`src/rtl/data_mem_arbiter_pkg.sv`:
```
// Shared definitions for the data memory arbiter: owner encodings, lock states
// and default geometry.
package data_mem_arbiter_pkg;

  localparam int ADDR_W_DEF   = 5;
  localparam int DATA_W_DEF   = 8;
  localparam int MAX_LOCK_DEF = 8;

  localparam logic [1:0] OWN_NONE = 2'b00;
  localparam logic [1:0] OWN_CORE = 2'b01;
  localparam logic [1:0] OWN_HOST = 2'b10;

  // Encoding of the last_gnt register: which side won the most recent grant.
  localparam logic LAST_CORE = 1'b0;
  localparam logic LAST_HOST = 1'b1;

  typedef enum logic [1:0] {
    IDLE,
    LOCK_CORE,
    LOCK_HOST
  } lock_state_t;

endpackage

```
`src/rtl/data_mem_arbiter_rr_pick2.sv`:
```
// Combinational two-way round-robin picker. Bit 0 is the core, bit 1 the host;
// a non-zero i_force mask restricts which side may be granted.
module data_mem_arbiter_rr_pick2
  import data_mem_arbiter_pkg::*;
(
  input  logic [1:0] i_req,
  input  logic       i_last,
  input  logic [1:0] i_force,
  output logic [1:0] o_gnt
);

  logic [1:0] w_elig;

  assign w_elig = (i_force != OWN_NONE) ? (i_req & i_force) : i_req;

  // NOTE: every combinational output gets a default first so no path can infer a latch.
  always_comb begin
    o_gnt = w_elig;
    if (w_elig == 2'b11) begin
      o_gnt = (i_last == LAST_HOST) ? OWN_CORE : OWN_HOST;
    end
  end

endmodule

```
`src/rtl/data_mem_arbiter.sv`:
```
// Round-robin arbiter sharing the single-port data memory between the core and
// the host port. Define DATA_MEM_ARB_LOCK_EN to compile in the burst lock FSM.
module data_mem_arbiter
  import data_mem_arbiter_pkg::*;
#(
  parameter int ADDR_W   = ADDR_W_DEF,
  parameter int DATA_W   = DATA_W_DEF,
  parameter int MAX_LOCK = MAX_LOCK_DEF
) (
  input  logic              clk,
  input  logic              rst,
  input  logic              core_req,
  input  logic              core_we,
  input  logic [ADDR_W-1:0] core_addr,
  input  logic [DATA_W-1:0] core_wdata,
  input  logic              core_lock,
  output logic              core_gnt,
  output logic [DATA_W-1:0] core_rdata,
  output logic              core_rvalid,
  input  logic              host_req,
  input  logic              host_we,
  input  logic [ADDR_W-1:0] host_addr,
  input  logic [DATA_W-1:0] host_wdata,
  input  logic              host_lock,
  output logic              host_gnt,
  output logic [DATA_W-1:0] host_rdata,
  output logic              host_rvalid,
  output logic              mem_we,
  output logic [ADDR_W-1:0] mem_addr,
  output logic [DATA_W-1:0] mem_wdata,
  input  logic [DATA_W-1:0] mem_rdata,
  output logic [1:0]        owner
);

  logic [1:0]        w_pick;
  logic [1:0]        w_force;
  logic              w_core_gnt;
  logic              w_host_gnt;
  logic              r_last;
  logic              r_core_rvalid;
  logic              r_host_rvalid;
  logic [DATA_W-1:0] r_core_rdata;
  logic [DATA_W-1:0] r_host_rdata;

  data_mem_arbiter_rr_pick2 u_rr_pick2 (
    .i_req   ({host_req, core_req}),
    .i_last  (r_last),
    .i_force (w_force),
    .o_gnt   (w_pick)
  );

  // A cycle with reset asserted performs no access at all.
  assign w_core_gnt = w_pick[0] & ~rst;
  assign w_host_gnt = w_pick[1] & ~rst;

  assign core_gnt    = w_core_gnt;
  assign host_gnt    = w_host_gnt;
  assign owner       = {w_host_gnt, w_core_gnt};
  assign core_rdata  = r_core_rdata;
  assign host_rdata  = r_host_rdata;
  assign core_rvalid = r_core_rvalid;
  assign host_rvalid = r_host_rvalid;

  always_comb begin
    mem_we    = 1'b0;
    mem_addr  = '0;
    mem_wdata = '0;
    if (w_core_gnt) begin
      mem_we    = core_we;
      mem_addr  = core_addr;
      mem_wdata = core_wdata;
    end else if (w_host_gnt) begin
      mem_we    = host_we;
      mem_addr  = host_addr;
      mem_wdata = host_wdata;
    end
  end

  // NOTE: sequential state uses non-blocking assignments so every register samples pre-edge values.
  always_ff @(posedge clk) begin
    if (rst) begin
      r_last        <= LAST_HOST;
      r_core_rvalid <= 1'b0;
      r_host_rvalid <= 1'b0;
      r_core_rdata  <= '0;
      r_host_rdata  <= '0;
    end else begin
      r_core_rvalid <= w_core_gnt & ~core_we;
      r_host_rvalid <= w_host_gnt & ~host_we;
      if (w_core_gnt & ~core_we) r_core_rdata <= mem_rdata;
      if (w_host_gnt & ~host_we) r_host_rdata <= mem_rdata;
      if (w_core_gnt)      r_last <= LAST_CORE;
      else if (w_host_gnt) r_last <= LAST_HOST;
    end
  end

`ifdef DATA_MEM_ARB_LOCK_EN
  localparam int CNT_W = $clog2(MAX_LOCK + 1);

  lock_state_t      r_state;
  lock_state_t      w_state_nxt;
  logic [CNT_W-1:0] r_lock_cnt;
  logic [CNT_W-1:0] w_lock_cnt_nxt;

  assign w_force = (r_state == LOCK_CORE) ? OWN_CORE :
                   (r_state == LOCK_HOST) ? OWN_HOST : OWN_NONE;

  always_ff @(posedge clk) begin
    if (rst) begin
      r_state    <= IDLE;
      r_lock_cnt <= '0;
    end else begin
      r_state    <= w_state_nxt;
      r_lock_cnt <= w_lock_cnt_nxt;
    end
  end

  // The grant that reaches MAX_LOCK releases the lock; last_gnt then favours the other side.
  always_comb begin
    w_state_nxt    = r_state;
    w_lock_cnt_nxt = r_lock_cnt;
    case (r_state)
      IDLE: begin
        if (w_core_gnt && core_lock && (MAX_LOCK > 1)) begin
          w_state_nxt    = LOCK_CORE;
          w_lock_cnt_nxt = CNT_W'(1);
        end else if (w_host_gnt && host_lock && (MAX_LOCK > 1)) begin
          w_state_nxt    = LOCK_HOST;
          w_lock_cnt_nxt = CNT_W'(1);
        end
      end
      LOCK_CORE: begin
        if (!core_lock || (w_core_gnt && r_lock_cnt == CNT_W'(MAX_LOCK - 1))) begin
          w_state_nxt    = IDLE;
          w_lock_cnt_nxt = '0;
        end else if (w_core_gnt) begin
          w_lock_cnt_nxt = r_lock_cnt + CNT_W'(1);
        end
      end
      LOCK_HOST: begin
        if (!host_lock || (w_host_gnt && r_lock_cnt == CNT_W'(MAX_LOCK - 1))) begin
          w_state_nxt    = IDLE;
          w_lock_cnt_nxt = '0;
        end else if (w_host_gnt) begin
          w_lock_cnt_nxt = r_lock_cnt + CNT_W'(1);
        end
      end
      default: begin
        w_state_nxt    = IDLE;
        w_lock_cnt_nxt = '0;
      end
    endcase
  end
`else
  logic w_lock_unused;

  assign w_force       = OWN_NONE;
  assign w_lock_unused = core_lock | host_lock | (MAX_LOCK == 0);
`endif

endmodule

```
`config.mk`:
```
export PLATFORM = asap7
export DESIGN_NAME = data_mem_arbiter
export DESIGN_NICKNAME = d
export VERILOG_FILES = /design/src/rtl/data_mem_arbiter_pkg.sv /design/src/rtl/data_mem_arbiter_rr_pick2.sv /design/src/rtl/data_mem_arbiter.sv
export SDC_FILE = /design/constraint.sdc
export NUM_CORES = 1
export LEC_CHECK = 0
export ABC_AREA = 1
export BUFFER_PORTS_ARGS = -buffer_cell BUFx2_ASAP7_75t_R
export CAP_MARGIN = 20
export CORE_MARGIN = 1
export CORE_UTILIZATION = 49
export CORNER = WC
export DETAILED_ROUTE_END_ITERATION = 12
export PLACE_DENSITY = 0.85
export SLEW_MARGIN = 20
export SYNTH_ARGS = -nofsm -noshare
export SYNTH_HDL_FRONTEND = slang
export SYNTH_SLANG_ARGS = --single-unit
```
`constraint.sdc`:
```
# times in ps, capacitances in fF
create_clock -name clk -period 550 [get_ports clk]
set_input_delay 27.5 -clock clk [delete_from_list [all_inputs] [get_ports clk]]
set_output_delay 27.5 -clock clk [all_outputs]
set_load 0.5 [all_outputs]
```
==> impl_metrics.prom, run 1 <==
# TYPE chip_impl_metric gauge
chip_impl_metric{name="slew_headroom",unit=""} 0.439
chip_impl_metric{name="timing.final.setup_violations",unit=""} 0
chip_impl_metric{name="total_global_routing_track_utilization",unit=""} 0.0755
chip_impl_metric{name="final_hold_viols",unit=""} 0
chip_impl_info{name="rsz_0062_raised_after_global_routing",value="false"} 1
chip_impl_info{name="end_of_the_worst_hold_path",value="host_rvalid"} 1
chip_impl_metric{name="antenna-diode-count",unit=""} 0
chip_impl_metric{name="max_clock_freq",unit="GHz"} 2.30
chip_impl_metric{name="crit_fanout",unit=""} 24
chip_impl_metric{name="clock_tree.htree_level_count",unit=""} 1
chip_impl_metric{name="global_route_wire_length_before_repair",unit="um"} 645
chip_impl_metric{name="drive_gt1_frac",unit=""} 0.524
chip_impl_info{name="worst_hold_path_type",value="in -> reg"} 1
chip_impl_info{name="timing.critical_path.to_type",value="output port"} 1
chip_impl_info{name="ys_top_cells_by_area",value="DFFHQNx1_ASAP7_75t_R 31%, NAND3x1_ASAP7_75t_R 14%, AO22x2_ASAP7_75t_R 11%"} 1
chip_impl_info{name="worstHoldStart",value="host_we"} 1
chip_impl_metric{name="max-vdd-ir-drop",unit="V"} 0.00101
chip_impl_metric{name="number_of_setup_buffers_added_after_cts",unit=""} 0
chip_impl_metric{name="wl_per_cell",unit="um"} 1.60
chip_impl_metric{name="grt_start_max_net_pins",unit=""} 25
chip_impl_metric{name="synth_top_area_share",unit=""} 0.312
chip_impl_metric{name="number_of_maximum_capacitance_violations",unit=""} 0
chip_impl_metric{name="period_needed",unit="ps"} 434
chip_impl_metric{name="clock-sinks",unit=""} 19
chip_impl_metric{name="power_density",unit="nW/um^2"} 2840
chip_impl_metric{name="syn2layout_area_growth",unit="%"} 37.1
chip_impl_metric{name="regToRegSetupSlack",unit="ps"} 217
chip_impl_metric{name="die_h",unit="um"} 8.02
chip_impl_info{name="setup.worst_path.start_class",value="flop"} 1
chip_impl_metric{name="global_route.overflow_total",unit=""} 0
chip_impl_metric{name="r2r_cells",unit=""} 4
chip_impl_metric{name="synth_area",unit="sq um"} 17.8
chip_impl_metric{name="clk_pin_slew",unit="ps"} 50
chip_impl_metric{name="die_area",unit="sq um"} 64.3
chip_impl_metric{name="cts_buffers",unit=""} 3
chip_impl_metric{name="dieWidth",unit="um"} 8.02
chip_impl_metric{name="synth.avg_cell_area",unit="sq um"} 0.136
chip_impl_metric{name="starting_utilization_of_the_core_area",unit=""} 0.499
chip_impl_metric{name="hpwlAfterDp",unit="um"} 331
chip_impl_metric{name="number_of_nets_with_antenna_violations_after_detailed_routing",unit=""} 0
chip_impl_metric{name="detailroute.via_count",unit=""} 1473
chip_impl_metric{name="number_of_ports_placed_on_the_die_boundary",unit=""} 78
chip_impl_metric{name="leakagePower",unit="nW"} 285
chip_impl_metric{name="final_min_period_over_clock_period",unit=""} 0.790
chip_impl_metric{name="grt_pass1_vias",unit=""} 1419
chip_impl_metric{name="totalNegativeSetupSlack",unit="ps"} 0
chip_impl_metric{name="dr.first_iter.drc_count",unit=""} 19
chip_impl_metric{name="nNetsFinal",unit=""} 251
chip_impl_metric{name="yosysWarningCount",unit=""} 1
chip_impl_info{name="synth.largest_area_cell",value="DFFHQNx1_ASAP7_75t_R"} 1
chip_impl_metric{name="synthArstFlopShare",unit=""} 0
chip_impl_metric{name="max_slew.worst_pin.slew",unit="ps"} 179
chip_impl_metric{name="post-route-drc-count",unit=""} 0
chip_impl_metric{name="netlist_instances",unit=""} 131
chip_impl_metric{name="mappedNetlistNets",unit=""} 173
chip_impl_metric{name="seq_area_frac_synth",unit=""} 0.312
chip_impl_metric{name="gp_congestion",unit=""} 0.545
chip_impl_info{name="worstReg2RegStart",value="r_last"} 1
chip_impl_metric{name="final_skew",unit="ps"} 4.07
chip_impl_metric{name="routed_via_density",unit=""} 5.85
chip_impl_info{name="clock_tree.root_cell",value="BUFx2_ASAP7_75t_R"} 1
chip_impl_info{name="outcome",value="finished, final reports clean"} 1
chip_impl_info{name="synth_ff_type",value="DFFHQNx1_ASAP7_75t_R"} 1
chip_impl_metric{name="ctsResizeCount",unit=""} 0
chip_impl_info{name="critPathKind",value="reg -> out"} 1
chip_impl_metric{name="wl",unit="um"} 402
chip_impl_metric{name="clock_latency_late_sink",unit="ps"} 66
chip_impl_metric{name="cts_buffer_depth",unit=""} 2
chip_impl_info{name="post-synth-top-count-cell",value="INVx1_ASAP7_75t_R"} 1
chip_impl_metric{name="core_area",unit="sq um"} 35.6
chip_impl_metric{name="finalMaxSlewViolations",unit=""} 0
chip_impl_metric{name="worstPathArrival",unit="ps"} 407
chip_impl_metric{name="whs_path_depth",unit=""} 2
chip_impl_metric{name="netlist-cell-type-count",unit=""} 17
chip_impl_info{name="cts_tree",value="built"} 1
chip_impl_metric{name="cts_hold_repair.buffers",unit=""} 2
chip_impl_info{name="yosys-top-cells-count",value="22 x INVx1_ASAP7_75t_R, 19 x DFFHQNx1_ASAP7_75t_R, 16 x AOI21x1_ASAP7_75t_R, 16 x NAND3x1_ASAP7_75t_R, 16 x OAI21x1_ASAP7_75t_R"} 1
chip_impl_metric{name="detailedRoute.firstPassIterationCount",unit=""} 3
chip_impl_metric{name="data_required_critical_path",unit="ps"} 523
chip_impl_info{name="worst_r2r_endpoint",value="core_rdata[2]"} 1
chip_impl_metric{name="rows",unit=""} 22
chip_impl_metric{name="report.power.total",unit="mW"} 0.0692
chip_impl_metric{name="synth.ff_latch_count",unit=""} 19
chip_impl_metric{name="io_buffer_count",unit=""} 75
[metal layers]
layer  vias up  wire (um)  track usage
M7           -          0            0
M6           0          0            0
M5           0         21       0.0291
M4          35         47       0.0409
M3         104        180        0.141
M2         745        152        0.159
M1         589          -            -
[cells by family (layout without fill, tap and decap cells)]
logic type	Yosys count	in the layout	synth area share
flip-flops	19	19	0.312
AND/OR/NAND/NOR	32	32	0.243
AO/OA/AOI/OAI	46	46	0.325
buffers and inverters	34	111	0.120
[stage by stage]
stage	area (sq um)	std cells	hold slack [ps]	utilization	setup slack, ps
6_report	24.3	252	12.7	0.684	116
5_1_grt	24.3	252	8.51	0.684	102
4_1_cts	23.9	246	0.0730	0.672	116
3_5_place_dp	23.5	240	79.5	0.659	166
3_3_place_gp	23.5	240	79.3	0.659	170
2_1_floorplan	17.8	131	43.7	-	258
[state kept, by name, indices dropped and copies added, names as in the netlist]
name and count:
host_rvalid 1, core_rvalid 1, r_last 1, core_rdata 8, host_rdata 8
[area by class of cell]
class	count	area, sq um
clock buffers	4	0.292
fillers	184	11.3
inverters	24	1.09
multi-input cells	78	10.1
flip-flops and latches	19	5.54
well taps	44	1.28
repair buffers	83	6.05
[how the worst max path moves through the flow]
stage,start,end
6_report,r_last,mem_wdata[0]
5_1_grt,r_last,mem_addr[3]
4_1_cts,r_last,mem_we
3_5_place_dp,rst,mem_we
3_3_place_gp,rst,mem_we
2_1_floorplan,r_last,core_rdata[6]
[cells in the final DEF, fill, tap and decap left out]
master	netlist	layout
OAI21x1_ASAP7_75t_R	16	16
NAND3x1_ASAP7_75t_R	16	16
NOR2x1_ASAP7_75t_R	5	5
INVx2_ASAP7_75t_R	1	1
AOI21x1_ASAP7_75t_R	16	16
NAND2x1_ASAP7_75t_R	4	4
OR3x1_ASAP7_75t_R	1	1
AO22x2_ASAP7_75t_R	14	14
AND2x4_ASAP7_75t_R	1	1
NOR2x2_ASAP7_75t_R	3	3
INVx1_ASAP7_75t_R	22	22
BUFx2_ASAP7_75t_R	5	87
INVx3_ASAP7_75t_R	1	1
NAND2x2_ASAP7_75t_R	2	2
DFFHQNx1_ASAP7_75t_R	19	19
[report_power, final]
group          total (mW)  internal (mW)  switching (mW)
combinational      0.0199        0.00940          0.0103
clock              0.0153        0.00577         0.00949
sequential         0.0340         0.0334        0.000555
[worst max-delay path: stages, from the launching register on]
cell and delay, ps:
DFFHQNx1_ASAP7_75t_R 123, AND2x4_ASAP7_75t_R 53, NOR2x2_ASAP7_75t_R 75, AO22x2_ASAP7_75t_R 58, BUFx2_ASAP7_75t_R 27
(Power assumes the default switching activity.)
==> run 2, diff against run 1 <==
- CORE_UTILIZATION: 49 -> 46
- PLACE_DENSITY: 0.85 -> 0.81
- clock period: 550 -> 430 ps (I/O delays scaled with it)
==> impl_metrics.prom, run 2 (same netlist as run 1, synthesis figures left out) <==
# TYPE chip_impl_metric gauge
chip_impl_info{name="worstHoldStart",value="host_we"} 1
chip_impl_metric{name="grt_pass1_vias",unit=""} 1479
chip_impl_metric{name="regToRegSetupSlack",unit="ps"} 98
chip_impl_metric{name="leakagePower",unit="nW"} 295
chip_impl_metric{name="syn2layout_area_growth",unit="%"} 40.4
chip_impl_metric{name="slew_headroom",unit=""} 0.526
chip_impl_info{name="dr.max_layer_used",value="M5"} 1
chip_impl_metric{name="post-route-drc-count",unit=""} 0
chip_impl_info{name="timing.critical_path.to_type",value="output port"} 1
chip_impl_metric{name="global_route.overflow_total",unit=""} 0
chip_impl_metric{name="clock_tree.htree_level_count",unit=""} 1
chip_impl_metric{name="data_required_critical_path",unit="ps"} 409
chip_impl_metric{name="number_of_setup_buffers_added_after_cts",unit=""} 0
chip_impl_metric{name="final_skew",unit="ps"} 5.63
chip_impl_metric{name="clock_latency_late_sink",unit="ps"} 67
chip_impl_metric{name="final_hold_viols",unit=""} 0
chip_impl_info{name="most_common_library_cell_in_the_layout_ignoring_fill_and_taps",value="BUFx2_ASAP7_75t_R"} 1
chip_impl_metric{name="worstPathArrival",unit="ps"} 378
chip_impl_info{name="worst_hold_path_type",value="in -> reg"} 1
chip_impl_metric{name="grt_start_max_net_pins",unit=""} 25
chip_impl_metric{name="wl",unit="um"} 410
chip_impl_metric{name="power_density",unit="nW/um^2"} 3580
chip_impl_metric{name="gp_congestion",unit=""} 0.537
chip_impl_info{name="rsz_0062_raised_after_global_routing",value="false"} 1
chip_impl_metric{name="detailroute.via_count",unit=""} 1485
chip_impl_metric{name="period_needed",unit="ps"} 400
chip_impl_metric{name="post_dp_cell_area",unit="sq um"} 23.5
chip_impl_metric{name="io_buffer_count",unit=""} 75
chip_impl_metric{name="m4_length",unit="um"} 52
chip_impl_metric{name="totalNegativeSetupSlack",unit="ps"} 0
chip_impl_metric{name="detail_route.wirelength.m2",unit="um"} 156
chip_impl_metric{name="wl_per_cell",unit="um"} 1.59
chip_impl_info{name="final_cell_mix",value="91 x BUFx2_ASAP7_75t_R, 22 x INVx1_ASAP7_75t_R, 19 x DFFHQNx1_ASAP7_75t_R"} 1
chip_impl_metric{name="max-vdd-ir-drop",unit="V"} 0.00107
chip_impl_metric{name="crit_fanout",unit=""} 12
chip_impl_info{name="setup.worst_path.start_class",value="flop"} 1
chip_impl_metric{name="total_global_routing_track_utilization",unit=""} 0.0739
chip_impl_metric{name="number_of_ports_placed_on_the_die_boundary",unit=""} 78
chip_impl_metric{name="routed_via_density",unit=""} 5.76
chip_impl_metric{name="finalInstanceArea",unit="sq um"} 24.9
chip_impl_metric{name="cts_buffer_depth",unit=""} 2
chip_impl_metric{name="core_area",unit="sq um"} 36.6
chip_impl_metric{name="rows",unit=""} 22
chip_impl_metric{name="hpwlAfterDp",unit="um"} 328
chip_impl_metric{name="final_min_period_over_clock_period",unit=""} 0.930
chip_impl_info{name="worst_setup_path_startpoint",value="r_last"} 1
chip_impl_metric{name="max_clock_freq",unit="GHz"} 2.50
chip_impl_metric{name="nNetsFinal",unit=""} 257
chip_impl_info{name="clock_tree.root_cell",value="BUFx2_ASAP7_75t_R"} 1
chip_impl_info{name="worstReg2RegStart",value="r_last"} 1
chip_impl_metric{name="number_of_nets_with_antenna_violations_after_detailed_routing",unit=""} 0
chip_impl_metric{name="global_route_wire_length_before_repair",unit="um"} 645
chip_impl_metric{name="number_of_maximum_capacitance_violations",unit=""} 0
chip_impl_metric{name="die_area",unit="sq um"} 67.5
chip_impl_metric{name="dieWidth",unit="um"} 8.21
chip_impl_info{name="cts_tree",value="built"} 1
chip_impl_metric{name="timing.final.setup_violations",unit=""} 0
chip_impl_metric{name="finalMaxSlewViolations",unit=""} 0
chip_impl_metric{name="max_slew.worst_pin.slew",unit="ps"} 152
chip_impl_metric{name="clk_pin_slew",unit="ps"} 49
chip_impl_metric{name="die_h",unit="um"} 8.21
chip_impl_info{name="critPathKind",value="reg -> out"} 1
chip_impl_info{name="outcome",value="finished, final reports clean"} 1
chip_impl_metric{name="drive_gt1_frac",unit=""} 0.537
chip_impl_metric{name="detailedRoute.firstPassIterationCount",unit=""} 3
chip_impl_metric{name="clock-sinks",unit=""} 19
chip_impl_metric{name="dr.first_iter.drc_count",unit=""} 21
chip_impl_metric{name="cts_buffers",unit=""} 3
chip_impl_metric{name="starting_utilization_of_the_core_area",unit=""} 0.486
chip_impl_metric{name="dr_wl_m3",unit="um"} 176
chip_impl_metric{name="antenna-diode-count",unit=""} 0
-- run 2: cell types whose count changed in the layout (fill, tap and decap cells not counted), sizes merged --
cell	previous run	this run
BUF	87	91
NOR2	8	10
-- run 2: path summary, 6_finish.rpt --
| kind | cells past startpoint | end |
|---|---|---|
| hold / removal | 2 | host_rvalid |
| setup / recovery | 4 | mem_addr[2] |
| setup reg to reg | 5 | host_rdata[6] |
| hold reg to reg | 3 | host_rdata[3] |
-- run 2: worst max-delay path: stages, from the launching register on --
cell and delay, ps:
DFFHQNx1_ASAP7_75t_R 123, AND2x4_ASAP7_75t_R 56, NOR2x2_ASAP7_75t_R 55, AO22x2_ASAP7_75t_R 50
BUFx2_ASAP7_75t_R 26
-- run 2: final cells by class --
cell class	count	area [sq um]
multi-input combinational	80	10.4
clock buffer	4	0.292
sequential	19	5.54
timing repair buffer	87	6.34
tap	44	1.28
fill	188	11.6
inverter	24	1.09
-- run 2: power breakdown --
group | internal [mW] | switching, mW
combinational | 0.0124 | 0.0137
sequential | 0.0427 | 0.000700
clock | 0.00738 | 0.0121
total | 0.0624 | 0.0266
-- run 2: per-layer routing --
| metal | up-vias | track usage |
|---|---|---|
| M1 | 603 | - |
| M2 | 749 | 0.155 |
| M3 | 102 | 0.136 |
| M4 | 31 | 0.0430 |
| M5 | 0 | 0.0309 |
| M6 | 0 | 0 |
| M7 | - | 0 |
-- run 2: timing repair --
item,4_1_cts,5_1_grt
gates resized for setup,0,2
hold buffers,11,0
endpoints found under the setup margin,0,14
endpoints found under the hold margin,16,0
-- run 2: stage by stage --
stage	utilization	worst slack, ps	hold slack [ps]	power (mW)	instances
floorplan	-	138	37.7	0.0602	131
global placement	0.644	90.7	72.7	0.0695	241
detailed placement	0.644	84.0	73.2	0.0699	241
CTS	0.674	0.441	7.56	0.0890	256
global route	0.682	15.6	6.74	0.0920	258
finish	0.682	30.2	8.70	0.0893	258
==> run 3, diff against run 2 <==
- BUFFER_PORTS_ARGS: -buffer_cell BUFx2_ASAP7_75t_R -> -buffer_cell BUFx4_ASAP7_75t_R
- HOLD_SLACK_MARGIN: default -> 8.0
- REMOVE_ABC_BUFFERS: default -> 1
==> impl_metrics.prom, run 3 (same netlist as run 1, synthesis figures left out) <==
# TYPE chip_impl_metric gauge
chip_impl_info{name="outcome",value="finished, final reports clean"} 1
chip_impl_info{name="crit_end",value="mem_wdata[0]"} 1
chip_impl_info{name="worst_setup_path_startpoint",value="r_last"} 1
chip_impl_metric{name="total_global_routing_track_utilization",unit=""} 0.0895
chip_impl_metric{name="core_area",unit="sq um"} 36.6
chip_impl_metric{name="final_skew",unit="ps"} 4.81
chip_impl_info{name="worstReg2RegStart",value="r_last"} 1
chip_impl_metric{name="number_of_maximum_capacitance_violations",unit=""} 0
chip_impl_metric{name="crit_fanout",unit=""} 12
chip_impl_metric{name="dr.first_iter.drc_count",unit=""} 12
chip_impl_metric{name="whs",unit="ps"} 18.5
chip_impl_metric{name="place.detailed.instances",unit=""} 241
chip_impl_metric{name="io_buffer_count",unit=""} 75
chip_impl_metric{name="global_route.overflow_total",unit=""} 0
chip_impl_metric{name="slowest_delay",unit="ps"} 124
chip_impl_metric{name="detailroute.via_count",unit=""} 1560
chip_impl_metric{name="clockPowerShare",unit=""} 0.210
chip_impl_info{name="critPathKind",value="reg -> out"} 1
chip_impl_metric{name="syn2layout_area_growth",unit="%"} 52.3
chip_impl_metric{name="critical_path_depth",unit=""} 4
chip_impl_metric{name="clock-sinks",unit=""} 19
chip_impl_metric{name="gp_congestion",unit=""} 0.507
chip_impl_metric{name="pwr-share-seq",unit=""} 0.455
chip_impl_metric{name="post_dp_cell_area",unit="sq um"} 25.7
chip_impl_info{name="most_common_library_cell_in_the_layout_ignoring_fill_and_taps",value="BUFx4_ASAP7_75t_R"} 1
chip_impl_metric{name="grt_pass1_vias",unit=""} 1639
chip_impl_metric{name="die_area",unit="sq um"} 67.5
chip_impl_metric{name="number_of_nets_with_antenna_violations_after_detailed_routing",unit=""} 0
chip_impl_metric{name="clk_pin_slew",unit="ps"} 51
chip_impl_info{name="setup.worst_path.start_class",value="flop"} 1
chip_impl_metric{name="p_int",unit="mW"} 0.0675
chip_impl_metric{name="rows",unit=""} 22
chip_impl_metric{name="critical_path.n_buffers_inverters",unit=""} 1
chip_impl_metric{name="max_clock_freq",unit="GHz"} 2.42
chip_impl_metric{name="slew_headroom",unit=""} 0.452
chip_impl_metric{name="clock_tree.htree_level_count",unit=""} 1
chip_impl_metric{name="dieWidth",unit="um"} 8.21
chip_impl_metric{name="max_slew.worst_pin.slew",unit="ps"} 175
chip_impl_metric{name="switching_share_of_power",unit=""} 0.288
chip_impl_metric{name="totalNegativeSetupSlack",unit="ps"} 0
chip_impl_metric{name="post-route-drc-count",unit=""} 0
chip_impl_metric{name="cts_buffer_depth",unit=""} 2
chip_impl_metric{name="worstPathArrival",unit="ps"} 392
chip_impl_metric{name="antenna-diode-count",unit=""} 0
chip_impl_info{name="crit_family",value="flip-flops"} 1
chip_impl_metric{name="die_h",unit="um"} 8.21
chip_impl_metric{name="nNetsFinal",unit=""} 256
chip_impl_metric{name="combinationalPowerShare",unit=""} 0.335
chip_impl_metric{name="leakagePower",unit="nW"} 375
chip_impl_metric{name="final_hold_viols",unit=""} 0
chip_impl_metric{name="wl",unit="um"} 474
chip_impl_info{name="final_cell_mix",value="75 x BUFx4_ASAP7_75t_R, 22 x INVx1_ASAP7_75t_R, 19 x DFFHQNx1_ASAP7_75t_R"} 1
chip_impl_info{name="clock_tree.root_cell",value="BUFx2_ASAP7_75t_R"} 1
chip_impl_metric{name="timing.final.setup_violations",unit=""} 0
chip_impl_info{name="rsz_0062_raised_after_global_routing",value="false"} 1
chip_impl_info{name="worstPathCellList",value="AND2x4 > NOR2x2 > AO22x2 > BUFx4"} 1
chip_impl_info{name="highest_delay_cell_along_the_critical_path",value="DFFHQNx1_ASAP7_75t_R"} 1
chip_impl_metric{name="period_needed",unit="ps"} 413
chip_impl_metric{name="hpwlAfterDp",unit="um"} 361
chip_impl_metric{name="finalInstanceArea",unit="sq um"} 27.0
chip_impl_metric{name="drive_gt1_frac",unit=""} 0.535
chip_impl_info{name="worst_r2r_endpoint",value="host_rdata[7]"} 1
chip_impl_metric{name="number_of_ports_placed_on_the_die_boundary",unit=""} 78
chip_impl_metric{name="routed_via_density",unit=""} 6.07
chip_impl_metric{name="data_required_critical_path",unit="ps"} 409
chip_impl_metric{name="starting_utilization_of_the_core_area",unit=""} 0.486
chip_impl_metric{name="clock_latency_late_sink",unit="ps"} 67
chip_impl_info{name="worst_hold_path_type",value="in -> reg"} 1
chip_impl_metric{name="r2r_cells",unit=""} 4
chip_impl_metric{name="net_switching_power_figure",unit="mW"} 0.0275
chip_impl_metric{name="max-vdd-ir-drop",unit="V"} 0.00113
chip_impl_metric{name="finalMaxSlewViolations",unit=""} 0
chip_impl_metric{name="fin_cells",unit=""} 257
chip_impl_metric{name="global_route_wire_length_before_repair",unit="um"} 755
chip_impl_info{name="timing.critical_path.to_type",value="output port"} 1
chip_impl_metric{name="power_density",unit="nW/um^2"} 3530
chip_impl_metric{name="final_min_period_over_clock_period",unit=""} 0.961
chip_impl_metric{name="report.power.total",unit="mW"} 0.0954
chip_impl_metric{name="detailedRoute.firstPassIterationCount",unit=""} 2
chip_impl_info{name="cts_tree",value="built"} 1
chip_impl_metric{name="cts_buffers",unit=""} 3
chip_impl_metric{name="grt_start_max_net_pins",unit=""} 20
chip_impl_metric{name="regToRegSetupSlack",unit="ps"} 115
chip_impl_metric{name="wl_per_cell",unit="um"} 1.84
==> run 3: cell types whose count changed in the layout (fill, tap and decap cells not counted), sizes merged <==
cell | before | now
BUF | 91 | 90
==> run 3: tightest hold or removal path, cell delays in order <==
cell and delay [ps]:
BUFx2_ASAP7_75t_R 19, BUFx4_ASAP7_75t_R 48, NOR2x1_ASAP7_75t_R 24
==> run 3: worst min path at each step <==
stage	start	end	slack [ps]	cells after the start
6_report	core_we	core_rvalid	19	3
5_1_grt	host_we	host_rvalid	16	3
4_1_cts	host_we	host_rvalid	18	3
3_5_place_dp	core_we	core_rvalid	77	2
3_3_place_gp	host_we	host_rvalid	76	2
2_1_floorplan	rst	core_rdata[0]	13	1
==> run 3: power groups by stage <==
stage,sequential (mW),clock (mW),combinational (mW)
2_1_floorplan,0.0452,0,0.0115
3_3_place_gp,0.0452,0,0.0296
3_5_place_dp,0.0452,0,0.0302
4_1_cts,0.0435,0.0200,0.0322
5_1_grt,0.0435,0.0211,0.0333
6_report,0.0435,0.0200,0.0320
==> run 3: through the flow <==
stage	utilization	setup WS (ps)
after floorplan	-	130
after global placement	0.704	82.6
after detailed placement	0.704	72.9
after CTS	0.740	16.6
after global routing	0.740	3.74
final	0.740	16.8
==> run 3: final cells by class <==
| class | instances | area [sq um] |
|---|---|---|
| fill | 199 | 9.52 |
| tap | 44 | 1.28 |
| clock buffer | 4 | 0.292 |
| multi-input combinational | 80 | 10.4 |
| timing repair buffer | 86 | 8.46 |
| sequential | 19 | 5.54 |
| inverter | 24 | 1.09 |
==> run 3: per-layer routing <==
metal / up-vias / wire length (um) / global-route usage
M7: - / 0 / 0
M2: 780 / 142 / 0.162
M6: 0 / 0 / 0
M4: 65 / 38 / 0.0356
M5: 0 / 62 / 0.0606
M3: 114 / 231 / 0.182
M1: 601 / - / -
==> run 3: repair_timing <==
item | 4_1_cts | 5_1_grt
setup buffers | 0 | 0
hold buffers | 10 | 0
hold endpoints to repair | 18 | 0
setup endpoints to repair | 14 | 0
resized for setup | 2 | 0
